<file path="src/rtl/product_reduce.sv">
// rtl/product_reduce.sv - signed sum reduction of N words read from a product BRAM
//
// Purpose: on a rising edge of the start bit, read N consecutive words from the
// product BRAM (1-cycle read latency), sign-extend and accumulate them, then
// report the sum and status until acknowledged.
//
// Ports:
//   clk                  sole clock, all state on posedge
//   reset                asynchronous active-low reset
//   ps_control[31:0]     bit0 start, bit1 ack, [31:16] word count N
//   pl_status[31:0]      bit0 done, bit1 busy, bit2 overflow, rest 0
//   bram_addr_product    product BRAM byte address
//   bram_rddata_product  product BRAM read data
//   bram_wrdata_product  tied 0
//   bram_we_product      tied 0 (read-only consumer)
//   sum_out              signed reduction result

module product_reduce #(
   parameter int BRAM_WIDTH = 32,
   parameter int WORD_BYTES = 4,
   parameter int ADDR_WIDTH = 12,
   parameter int NUM_WORDS  = 1024,
   parameter int ACC_WIDTH  = 48
) (
   input  logic                  clk,
   input  logic                  reset,
   input  logic [31:0]           ps_control,
   output logic [31:0]           pl_status,
   output logic [ADDR_WIDTH-1:0] bram_addr_product,
   input  logic [BRAM_WIDTH-1:0] bram_rddata_product,
   output logic [BRAM_WIDTH-1:0] bram_wrdata_product,
   output logic [WORD_BYTES-1:0] bram_we_product,
   output logic [ACC_WIDTH-1:0]  sum_out
);

   localparam int CW = $clog2(NUM_WORDS + 1);

   typedef enum logic [1:0] {IDLE, READ, DRAIN, DONE} state_t;

   state_t               state_q, state_d;
   logic                 start_prev_q;
   logic                 armed_q;
   logic                 vld_q, vld_d;
   logic                 ovf_q, ovf_d;
   logic [CW-1:0]        n_q, n_d;
   logic [CW-1:0]        idx_q, idx_d;
   logic [ACC_WIDTH-1:0] acc_q, acc_d;

   logic                 start_edge;
   logic                 ack;
   logic [CW-1:0]        n_clamped;
   logic [ACC_WIDTH-1:0] word_ext;
   logic [ACC_WIDTH-1:0] add_sum;
   logic                 add_ovf;
   logic                 unused_ctrl;

   // The previous-start register is cleared by reset, so a level held high
   // through reset release would look like an edge; armed_q masks the first
   // cycle after release so only a fresh 0->1 transition launches a run.
   assign start_edge = armed_q & ps_control[0] & ~start_prev_q;
   assign ack        = ps_control[1];

   assign n_clamped = (32'(ps_control[31:16]) > 32'(NUM_WORDS)) ? CW'(NUM_WORDS)
                                                                : CW'(ps_control[31:16]);

   assign word_ext = {{(ACC_WIDTH-BRAM_WIDTH){bram_rddata_product[BRAM_WIDTH-1]}},
                      bram_rddata_product};
   assign add_sum  = acc_q + word_ext;
   // Signed overflow: operands share a sign and the result's sign differs.
   assign add_ovf  = (acc_q[ACC_WIDTH-1] == word_ext[ACC_WIDTH-1]) &&
                     (add_sum[ACC_WIDTH-1] != acc_q[ACC_WIDTH-1]);

   always_comb begin
      state_d = state_q;
      n_d     = n_q;
      idx_d   = idx_q;
      acc_d   = acc_q;
      ovf_d   = ovf_q;
      vld_d   = 1'b0;

      // Data for the address issued last cycle is on the read port now.
      if (vld_q) begin
         acc_d = add_sum;
         if (add_ovf) begin
            ovf_d = 1'b1;
         end
      end

      case (state_q)
         IDLE: begin
            if (start_edge) begin
               n_d     = n_clamped;
               idx_d   = '0;
               acc_d   = '0;
               ovf_d   = 1'b0;
               state_d = (n_clamped == '0) ? DONE : READ;
            end
         end
         READ: begin
            vld_d = 1'b1;
            idx_d = idx_q + CW'(1);
            if (idx_q == n_q - CW'(1)) begin
               state_d = DRAIN;
            end
         end
         DRAIN: begin
            state_d = DONE;
         end
         DONE: begin
            // Ack wins over a coincident start edge; that edge is consumed.
            if (ack) begin
               state_d = IDLE;
            end
         end
         default: begin
            state_d = IDLE;
         end
      endcase
   end

   always_ff @(posedge clk or negedge reset) begin
      if (!reset) begin
         state_q      <= IDLE;
         start_prev_q <= 1'b0;
         armed_q      <= 1'b0;
         vld_q        <= 1'b0;
         ovf_q        <= 1'b0;
         n_q          <= '0;
         idx_q        <= '0;
         acc_q        <= '0;
      end else begin
         state_q      <= state_d;
         start_prev_q <= ps_control[0];
         armed_q      <= 1'b1;
         vld_q        <= vld_d;
         ovf_q        <= ovf_d;
         n_q          <= n_d;
         idx_q        <= idx_d;
         acc_q        <= acc_d;
      end
   end

   assign bram_addr_product   = (state_q == READ) ?
                                ADDR_WIDTH'(idx_q) * ADDR_WIDTH'(WORD_BYTES) : '0;
   assign pl_status           = {29'b0, ovf_q,
                                 (state_q == READ) || (state_q == DRAIN),
                                 (state_q == DONE)};
   assign sum_out             = acc_q;
   assign bram_wrdata_product = '0;
   assign bram_we_product     = '0;

   assign unused_ctrl = ^ps_control[15:2];

endmodule

</file>
<file path="config.mk">
export PLATFORM = asap7
export DESIGN_NAME = product_reduce
export DESIGN_NICKNAME = d
export VERILOG_FILES = /design/src/rtl/product_reduce.sv
export SDC_FILE = /design/constraint.sdc
export NUM_CORES = 1
export LEC_CHECK = 0
export BUFFER_PORTS_ARGS = -buffer_cell BUFx2_ASAP7_75t_R
export CAP_MARGIN = 20
export CORE_MARGIN = 1
export CORE_UTILIZATION = 25
export CORNER = BC
export DETAILED_ROUTE_END_ITERATION = 10
export GPL_TIMING_DRIVEN = 1
export PLACE_DENSITY = 0.5
export SLEW_MARGIN = 15
export SYNTH_ARGS = -nofsm -noshare
export SYNTH_HDL_FRONTEND = slang
export SYNTH_SLANG_ARGS = --single-unit
</file>
<file path="constraint.sdc">
# times in ps, capacitances in fF
create_clock -name clk -period 510 [get_ports clk]
set_clock_uncertainty 5 [all_clocks]
set_input_delay 25.5 -clock clk [delete_from_list [all_inputs] [get_ports clk]]
set_output_delay 25.5 -clock clk [all_outputs]
set_load 1 [all_outputs]
</file>
==> metrics.md, run 1 <==
| Metric | Value |
|---|---|
| Max-capacitance violation count | 0 |
| Top_reg_cell synth | DFFASRHQNx1 |
| Synth Area per Inst | 0.121 µm² |
| Total I/O pin count | 194 |
| Critical Path Sink Type | register |
| Vias | 10,300 |
| Reg clk slew, reported paths | 13 ps |
| Initial Utilization | 25.4% |
| Sequential cell area fraction in the yosys report | about 22% |
| Multi-input logic area | 84.6 µm² |
| Worst R2R Setup Slack | 164 ps |
| Worst Tran Pin Value | 179 ps |
| Fraction of layout cells with a size suffix above 1 | 35.0% |
| Top cell type's share of synthesized area | 22.4% |
| Num CTS Buffers | 9 |
| Hold_ws | -4.30 ps |
| Final hold violation count | 3 |
| Synth warn | 1 |
| Final Cell Area | 142 µm² |
| Root Driver | BUFx8 |
| FF+latch area | 28.8 µm² |
| Rel. slew slack | 44.2% |
| Total power | 2.31 mW |
| Most frequent cell after synthesis | BUFx2 |
| Worst Hold Class | input port to async pin |
| R2R Path End | sum_out[35] |
| Worst Setup Path Type | register to register |
| Cell Chain, Critical Path | INVx1 > AND2x2 > NAND2x1 > OR3x1 > AND3x1 > XNOR2x2 > AND2x2 |
| Tmin final | 346 ps |
| GR Overflow Total | 0 |
| Arrival time at the worst endpoint | 370 ps |
| TritonCTS clock tree | done |
| FF+latch count, synth | 76 |
| Vias in the first global route | 9,349 |
| Core ar. | just over 500 µm² |
| Fill cells | 2,458 |
| DIE AREA | 609 µm² |
| Total GRT Usage | approximately 6.6% |
| Total Routed Length | approximately 3.4 mm |
| Mapped Area | between 100 and 150 µm² |
| Ys async rst share | 100% |
| Reg2Reg Depth | 7 |
| Area grow syn2layout | 10.2% |
| Max Slew Vio Count | 0 |
| Unrepaired setup endpoints after global routing | no |
| Via density | 7.34 |
| Worst Path Required | 535 ps |
| Largest cells by area after synthesis | DFFASRHQNx1 22%, XNOR2x2 7.1%, BUFx2 6.5%, AO21x1 6.3%, AND3x1 5.2% |
| Post-DP HPWL | ~2.6 mm |
| Antenna-violating nets left | 0 |
| Post-DR wirelength/cell | 2.42 µm |
| Largest net degree at the start of global routing | 46 |
| Nets | 1,296 |
| Max clock buf depth | 2 |
| Worst r2r src | vld_q |
| Final setup fails | 0 |
| Max Fanout on Critical Path | 21 |
| Failing checks | hold timing |
| Layout Utilization | 28.0% |
| Placed Area | 138 µm² |
| Lkg Pwr | 79.8 nW |
| Initial DRT Pass Iterations | 4 |
| Cells after Synth | about 1,100 |
| Largest delay share family, worst path | simple AND/OR/NAND/NOR gates |
| 1st-iter DRT viols | 256 |
| Crit-path slowest cell | DFFASRHQNx1 |
| Outcome | complete, but fails checks |
| Worst VDD drop | 2.89 mV |
| H-tree depth | 3 |
| Clk sinks | 76 |
| # diodes | 0 |
| TNS Setup | 0 ps |
| Leading area contributor after synthesis | DFFASRHQNx1 |
| CP peak stage delay | roughly 100 ps |
| Drt drc | 0 |
| Die Width | 24.7 µm |
| Global placement routability congestion | between 0.5 and 0.6 |
| First-pass GRT wire length | 5.11 mm |
| Netlist cell types | 49 |
| Port Buffers | roughly 110 |
| Clock insertion delay at the later pin of the skew report | 44 ps |
| Post-CTS setup buffer count | 0 |
| CP bufs+invs | 1 |
| Fmax | 2.89 GHz |
| Post-route clock period utilization | 67.8% |
| Most used cell along the critical path | AND2x2 |
| Resized cells post-CTS | 0 |
| Row count | 83 |
| Cell Pwr Density | ~16,000 nW/µm² |
| Startpoint Class | register |
| Die height | ~25 µm |
| Ranking of synthesized cells by instance count | 115 x BUFx2, 93 x AO21x1, 78 x INVx1 |
per-layer routing:
metal / share of wire (%) / vias to the layer above / wire, µm / GRT usage, %
M7: 0 / - / 0 / 0
M6: 0 / 0 / 0 / 0
M5: 3.8 / 0 / 129 / 2.18
M4: 6.9 / 128 / 234 / 1.80
M3: 48 / 514 / 1640 / 13.2
M2: 41 / 5800 / 1390 / 15.3
M1: - / 3831 / - / -
layout by cell type (no fill, tap or decap), types with 9 or more instances in the layout:
master	count
AO32x1	14
AO221x1	16
NAND2x1	43
NOR3x1	10
TIEHIx1	77
AND5x1	9
AO21x1	93
TIELOx1	67
XOR2x2	13
AND3x1	76
INVx1	78
AND2x2	68
AND4x1	21
DFFASRHQNx1	76
AO22x1	11
XNOR2x2	57
XNOR2x1	14
OR3x1	60
BUFx8	9
AO31x2	10
MAJx2	19
OA211x2	16
NOR2x1	31
OR2x2	18
AOI21x1	14
INVx2	21
BUFx2	139
OAI21x1	54
OA21x2	31
worst max-delay path by stage:
stage,startpoint,end,slack (ps),cells after the start
2_1_floorplan,sum_out[0],sum_out[40],199,12
3_3_place_gp,vld_q,sum_out[35],167,7
3_5_place_dp,vld_q,sum_out[35],163,7
4_1_cts,vld_q,sum_out[35],159,7
5_1_grt,vld_q,sum_out[35],151,7
6_report,vld_q,sum_out[35],164,7
what timing repair did:
item                       in CTS  in global routing
hold buffers                   25                  0
setup endpoints to repair       0                  0
hold endpoints to repair       14                  0
logic make-up (layout without fill, tap and decap cells):
logic type	Yosys count	after routing	share of synthesized area, %
AO/OA/AOI/OAI	284	284	26.0
buffers and inverters	232	257	11.8
XOR/XNOR	84	84	10.6
flip-flops	76	76	22.4
AND/OR/NAND/NOR	369	369	27.0
other	2	144	0.0680
adder cells (fa/ha/maj)	20	20	2.10
power by group:
part | internal, mW | total, mW | switching, mW
clock network | 0.0908 | 0.188 | 0.0977
registers | 0.343 | 0.556 | 0.213
logic | 0.798 | 1.57 | 0.771
through the flow:
step | setup WS, ps | cells | hold WS, ps
6_report | 164 | 1400 | -4.30
5_1_grt | 151 | 1400 | 3.07
4_1_cts | 159 | 1400 | 4.87
3_5_place_dp | 163 | 1359 | 22.8
3_3_place_gp | 167 | 1359 | 22.6
2_1_floorplan | 199 | 1209 | 3.60
registers in the layout, indices dropped and copies added (netlist names):
register      count
sum_out          48
idx_q            11
n_q              11
state_q           2
armed_q           1
ovf_q             1
start_prev_q      1
vld_q             1
final cells by class:
| cell class | instances | share of cell area, % |
|---|---|---|
| Inverter | 100 | 3.32 |
| Tie cell | 144 | 4.44 |
| Timing Repair Buffer | 141 | 7.33 |
| Multi-Input combinational cell | 757 | 59.7 |
| Clock inverter | 5 | 0.308 |
| Sequential cell | 76 | 20.3 |
| Tap cell | 166 | 3.41 |
| Clock buffer | 11 | 1.21 |
Note: power is estimated with default switching activity, not from simulation.
==> run 2, diff against run 1 <==
==> constraint.sdc (replaced) <==
# times in ps, capacitances in fF
create_clock -name clk -period 350 [get_ports clk]
set_clock_uncertainty 5 [all_clocks]
set_input_delay 17.5 -clock clk [delete_from_list [all_inputs] [get_ports clk]]
set_output_delay 17.5 -clock clk [all_outputs]
set_load 1 [all_outputs]
==> run 2 against run 1 <==
Global-route usage about the same; worst setup slack worse by 140 ps; power is 46% higher; final area rose by 0.90%; first-iteration DRC count is 2.0% higher; critical path type unchanged; non-clock buffer count increased by 15; routed wire length about the same; cell count up 1.1%; combinational power grew 48%; the flow now finishes without violations; clock-buffer cell count down 1; core utilization increased by 0.25 points; sequential power increased by 40%.
==> metrics.md, run 2 (synthesis gave the netlist of run 1 again) <==
| Metric | Value |
|---|---|
| Outcome | completed |
| Worst Setup Path Type | register to register |
| Total power | 3.38 mW |
| Critical Path Sink Type | register |
| Clk sinks | 76 |
| Root Driver | BUFx8 |
| Post-DR wirelength/cell | roughly 2.4 µm |
| Layout Utilization | between 20% and 30% |
| GR Overflow Total | 0 |
| Hold_ws | between 3 and 4 ps |
| Tmin final | 326 ps |
| Max Fanout on Critical Path | 4 |
| Lkg Pwr | 80.8 nW |
| TNS Setup | 0 ps |
| Fraction of layout cells with a size suffix above 1 | approximately 36% |
| Initial Utilization | 25.4% |
| Cell Pwr Density | 23,600 nW/µm² |
| Largest net degree at the start of global routing | 63 |
| Max clock buf depth | 2 |
| Reg clk slew, reported paths | ~14 ps |
| Arrival time at the worst endpoint | 352 ps |
| Via density | 7.21 |
| Final setup fails | 0 |
| Drt drc | 0 |
| Gr busiest metal | M2 |
| R2R Path End | sum_out[40] |
| Fmax | 3.06 GHz |
| Placed Area | between 100 and 150 µm² |
| Reg2Reg Depth | 12 |
| Final Non-Filler Cells | 1,415 |
| M3 Usage GRT | 13.0% |
| Worst VDD drop | ~3.2 mV |
| M4 GRT Util | about 1.7% |
| Max Slew Vio Count | 0 |
| Vias | 10,200 |
| Fill cells | around 2,500 |
| Post-DP HPWL | 2.61 mm |
| Total GRT Usage | 6.64% |
| Nets | 1,311 |
| M2 usage | 15.6% |
| Worst Path Required | roughly 380 ps |
| Unrepaired setup endpoints after global routing | no |
| Final hold violation count | 0 |
| Startpoint Class | register |
| H-tree depth | 3 |
| Global placement routability congestion | 0.566 |
| Worst Tran Pin Value | 202 ps |
| Die height | approximately 25 µm |
| Smallest setup slack after layout | about 24 ps |
| First-pass GRT wire length | 5.11 mm |
| Worst Hold Class | input port to async pin |
| Vias in the first global route | 9,247 |
| Row count | 83 |
| Num CTS Buffers | 9 |
| Worst R2R Setup Slack | roughly 24 ps |
| Initial DRT Pass Iterations | 4 |
| Port Buffers | 112 |
| Die Width | 24.7 µm |
| 1st-iter DRT viols | between 200 and 300 |
| Total Routed Length | roughly 3.4 mm |
| DIE AREA | a little over 600 µm² |
| TritonCTS clock tree | done |
| Final Cell Area | 143 µm² |
| Area grow syn2layout | 11.2% |
| # diodes | 0 |
| Core ar. | slightly above 500 µm² |
| Rel. slew slack | 36.9% |
| Total I/O pin count | 194 |
| Largest register FFs | 48 |
| Antenna-violating nets left | 0 |
| Commonest cells after routing, fill and taps aside | 146 x BUFx2, 93 x AO21x1, 78 x INVx1, 77 x TIEHIx1 |
| Post-route clock period utilization | between 90% and 100% |
| Place WS | 25.1 ps |
| Worst r2r src | sum_out[0] |
| Max-capacitance violation count | 0 |
| Commonest non-fill, non-tap cell in the layout | BUFx2 |
| Placed Instances | 1,366 |
| Clock insertion delay at the later pin of the skew report | 45 ps |
run 2: changes by cell type in the layout (fill, tap and decap cells not counted):
cell,change
BUFx2,+7
BUFx3,+5
BUFx6f,+2
INVx4,-2
INVx3,+3
run 2: area by class of cell:
cell class              instances  area [µm²]  area share, %
multi-input cells             757        84.6           59.1
flip-flops and latches         76        28.8           20.1
repair buffers                156        11.7           8.18
tie cells                     144        6.30           4.40
well taps                     166        4.84           3.38
inverters                     100        4.71           3.29
clock buffers                  10        1.65           1.15
clock inverters                 6       0.481          0.336
run 2: layer usage:
layer	up-vias	wire length, µm
M7	-	0
M4	128	211
M2	5754	1440
M5	2	133
M3	466	1610
M6	0	0
M1	3859	-
run 2: worst max path at each step:
| stage | startpoint | cells past startpoint | endpoint | slack (ps) |
|---|---|---|---|---|
| 2_1_floorplan | sum_out[0] | 12 | sum_out[40] | 39 |
| 3_3_place_gp | sum_out[0] | 12 | sum_out[40] | 26 |
| 3_5_place_dp | sum_out[0] | 12 | sum_out[40] | 25 |
| 4_1_cts | sum_out[0] | 12 | sum_out[40] | 21 |
| 5_1_grt | sum_out[0] | 12 | sum_out[40] | 13 |
| 6_report | sum_out[0] | 12 | sum_out[40] | 24 |
run 2: critical path, stage by stage (launching register included):
cell and delay, ps:
DFFASRHQNx1 43, INVx1 12, AND2x2 18, FAx1 22, AOI221x1 25, OA31x2 26, OR5x1 37, AO211x2 24
AOI21x1 17, OA21x2 24, OA211x2 23, OR3x1 12, AND3x2 20
run 2: where the power goes:
group | internal, mW | switching [mW]
combinational | 1.18 | 1.15
sequential | 0.499 | 0.280
clock | 0.130 | 0.141
run 2: repair_timing:
item,4_1_cts,5_1_grt
hold buffers,33,0
resized for setup,0,0
endpoints found under the hold margin,30,0
setup buffers,0,0
==> run 3, diff against run 2 <==
--- a/config.mk
+++ b/config.mk
@@ -10,9 +10,10 @@
 export CORE_MARGIN = 1
 export CORE_UTILIZATION = 25
 export CORNER = BC
+export CTS_BUF_LIST = BUFx16f_ASAP7_75t_R
 export DETAILED_ROUTE_END_ITERATION = 10
 export GPL_TIMING_DRIVEN = 1
-export PLACE_DENSITY = 0.5
+export RECOVER_POWER = 50
 export SLEW_MARGIN = 15
 export SYNTH_ARGS = -nofsm -noshare
 export SYNTH_HDL_FRONTEND = slang
==> run 3 against run 2 <==
Sequential power fell by 2%; non-clock buffer count fell by 5; routed wire length fell by 2.2%; register-to-register slack got worse by 12 ps; clock power rose by 45%; critical endpoint unchanged; largest power group unchanged; first-iteration DRC count fell by 9.2%.
==> metrics.md, run 3 (synthesis gave the netlist of run 1 again) <==
| Metric | Value |
|---|---|
| Outcome | completed |
| CP peak stage delay | about 50 ps |
| Wire length on M2 | 1.29 mm |
| Sw power | 1.58 mW |
| 1st-iter DRT viols | 237 |
| Row count | 83 |
| Antenna-violating nets left | 0 |
| Unrepaired setup endpoints after global routing | no |
| Max Fanout on Critical Path | 4 |
| Commonest non-fill, non-tap cell in the layout | BUFx2 |
| Max Slew Vio Count | 0 |
| Clock power share | between 10% and 20% |
| TritonCTS clock tree | done |
| Worst Tran Pin Value | ~170 ps |
| WL M4 | between 300 and 400 µm |
| Total I/O pin count | 194 |
| Largest register FFs | 48 |
| M3 routed WL | 1.59 mm |
| Worst VDD drop | 4.78 mV |
| Vias in the first global route | a little over 9,000 |
| FF+latch area | 28.8 µm² |
| Total GRT Usage | under 10% |
| Hold_ws | approximately 0.6 ps |
| Commonest cells after routing, fill and taps aside | 139 x BUFx2, 97 x INVx1, 93 x AO21x1, 77 x TIEHIx1 |
| GR Overflow Total | 0 |
| Die height | 24.7 µm |
| Total Routed Length | about 3.3 mm |
| # diodes | 0 |
| Lkg Pwr | 81.4 nW |
| Worst Hold Class | input port to async pin |
| Fill cells | 2,427 |
| H-tree depth | 3 |
| Cell Pwr Density | around 24,000 nW/µm² |
| Worst Path Required | 371 ps |
| Place WS | ~16 ps |
| R2R Path End | sum_out[40] |
| Clk sinks | 76 |
| Fmax | between 2 and 3 GHz |
| Critical Path Sink Type | register |
| Reg clk slew, reported paths | 9 ps |
| Die Width | 24.7 µm |
| Largest net degree at the start of global routing | between 40 and 50 |
| Post-DP HPWL | 2.59 mm |
| Port Buffers | approximately 110 |
| Global placement routability congestion | 0.572 |
| Via density | 7.33 |
| Smallest setup slack after layout | 12.1 ps |
| Core ar. | ~500 µm² |
| Root Driver | BUFx16f |
| CP bufs+invs | 1 |
| P_int | 1.91 mW |
| Initial Utilization | 25.4% |
| Final hold violation count | 0 |
| First-pass GRT wire length | roughly 5.0 mm |
| Max clock buf depth | 2 |
| Max-capacitance violation count | 0 |
| Final setup fails | 0 |
| Worst R2R Setup Slack | 12 ps |
| Switch share | between 40 and 50% |
| Post-route clock period utilization | a little over nine tenths |
| Layout Utilization | 28.3% |
| Fraction of layout cells with a size suffix above 1 | 34.0% |
| Clock insertion delay at the later pin of the skew report | 41 ps |
| Comb pwr share | roughly 67% |
| Num CTS Buffers | 9 |
| Drt drc | 0 |
| Tmin final | between 300 and 400 ps |
| Worst Setup Path Type | register to register |
| DIE AREA | 609 µm² |
| Arrival time at the worst endpoint | ~360 ps |
| Rel. slew slack | 47.6% |
| Sequential share of power | approximately 22% |
| Nets | 1,306 |
| Crit-path slowest cell | DFFASRHQNx1 |
| Worst r2r src | sum_out[0] |
| Area grow syn2layout | 11.5% |
| Reg2Reg Depth | 12 |
| Post-DR wirelength/cell | 2.35 µm |
| Largest delay share family, worst path | compound AO/OA/AOI/OAI gates |
| Post-CTS setup buffer count | 0 |
| Startpoint Class | register |
| Cell Chain, Critical Path | INVx1 > AND2x2 > FAx1 > AOI221x1 > OA31x2 > OR5x1 > AO211x2 > AOI21x1 > OA21x2 > OA211x2 > OR3x1 > AND3x2 |
| TNS Setup | 0 ps |
| Vias | 10,300 |
| Initial DRT Pass Iterations | 4 |
| Multi-input logic area | 84.6 µm² |
[run 3: power groups by stage]
stage	clock network [mW]	registers (mW)	logic [mW]
after floorplan	0	0.635	2.15
after global placement	0	0.770	2.32
after detailed placement	0	0.776	2.33
after CTS	0.399	0.772	2.35
after global routing	0.412	0.779	2.44
final	0.393	0.763	2.34
[run 3: cell type report]
type | instances | share of cell area (%)
sequential | 76 | 20.1
multi-input combinational | 757 | 59.0
tap | 166 | 3.37
timing repair buffer | 151 | 7.80
clock inverter | 7 | 0.264
tie | 144 | 4.39
clock buffer | 9 | 2.01
inverter | 100 | 3.10
[run 3: stage by stage]
stage / cells / power [mW] / cell area [µm²]
2_1_floorplan: 1209 / 2.78 / 135
3_3_place_gp: 1368 / 3.09 / 139
3_5_place_dp: 1368 / 3.11 / 139
4_1_cts: 1410 / 3.52 / 144
5_1_grt: 1410 / 3.63 / 143
6_report: 1410 / 3.49 / 143
[run 3: timing repair]
item | CTS | global route
endpoints found under the setup margin | 0 | 0
gates resized for setup | 0 | 0
hold endpoints to repair | 43 | 0
hold buffers | 26 | 0
[run 3: worst max-delay path by stage]
stage | start | to | depth (start not counted)
floorplan | sum_out[0] | sum_out[40] | 12
global placement | sum_out[0] | sum_out[40] | 12
detailed placement | sum_out[0] | sum_out[40] | 12
CTS | sum_out[0] | sum_out[40] | 12
global route | sum_out[0] | sum_out[40] | 12
finish | sum_out[0] | sum_out[40] | 12
[run 3: worst reg2reg max path, stage by stage, from the launching register on]
cell and delay, ps:
DFFASRHQNx1 49, INVx1 14, AND2x2 19, FAx1 22, AOI221x1 25, OA31x2 26, OR5x1 38, AO211x2 25
AOI21x1 19, OA21x2 26, OA211x2 24, OR3x1 12, AND3x2 20
[run 3: layer usage]
| metal | track usage (%) | up-vias | part of all wire (%) |
|---|---|---|---|
| M5 | 2.04 | 0 | 4.0 |
| M7 | 0 | - | 0 |
| M2 | 14.9 | 5753 | 39 |
| M1 | - | 3847 | - |
| M3 | 12.8 | 605 | 48 |
| M4 | 1.90 | 134 | 9.1 |
| M6 | 0 | 0 | 0 |
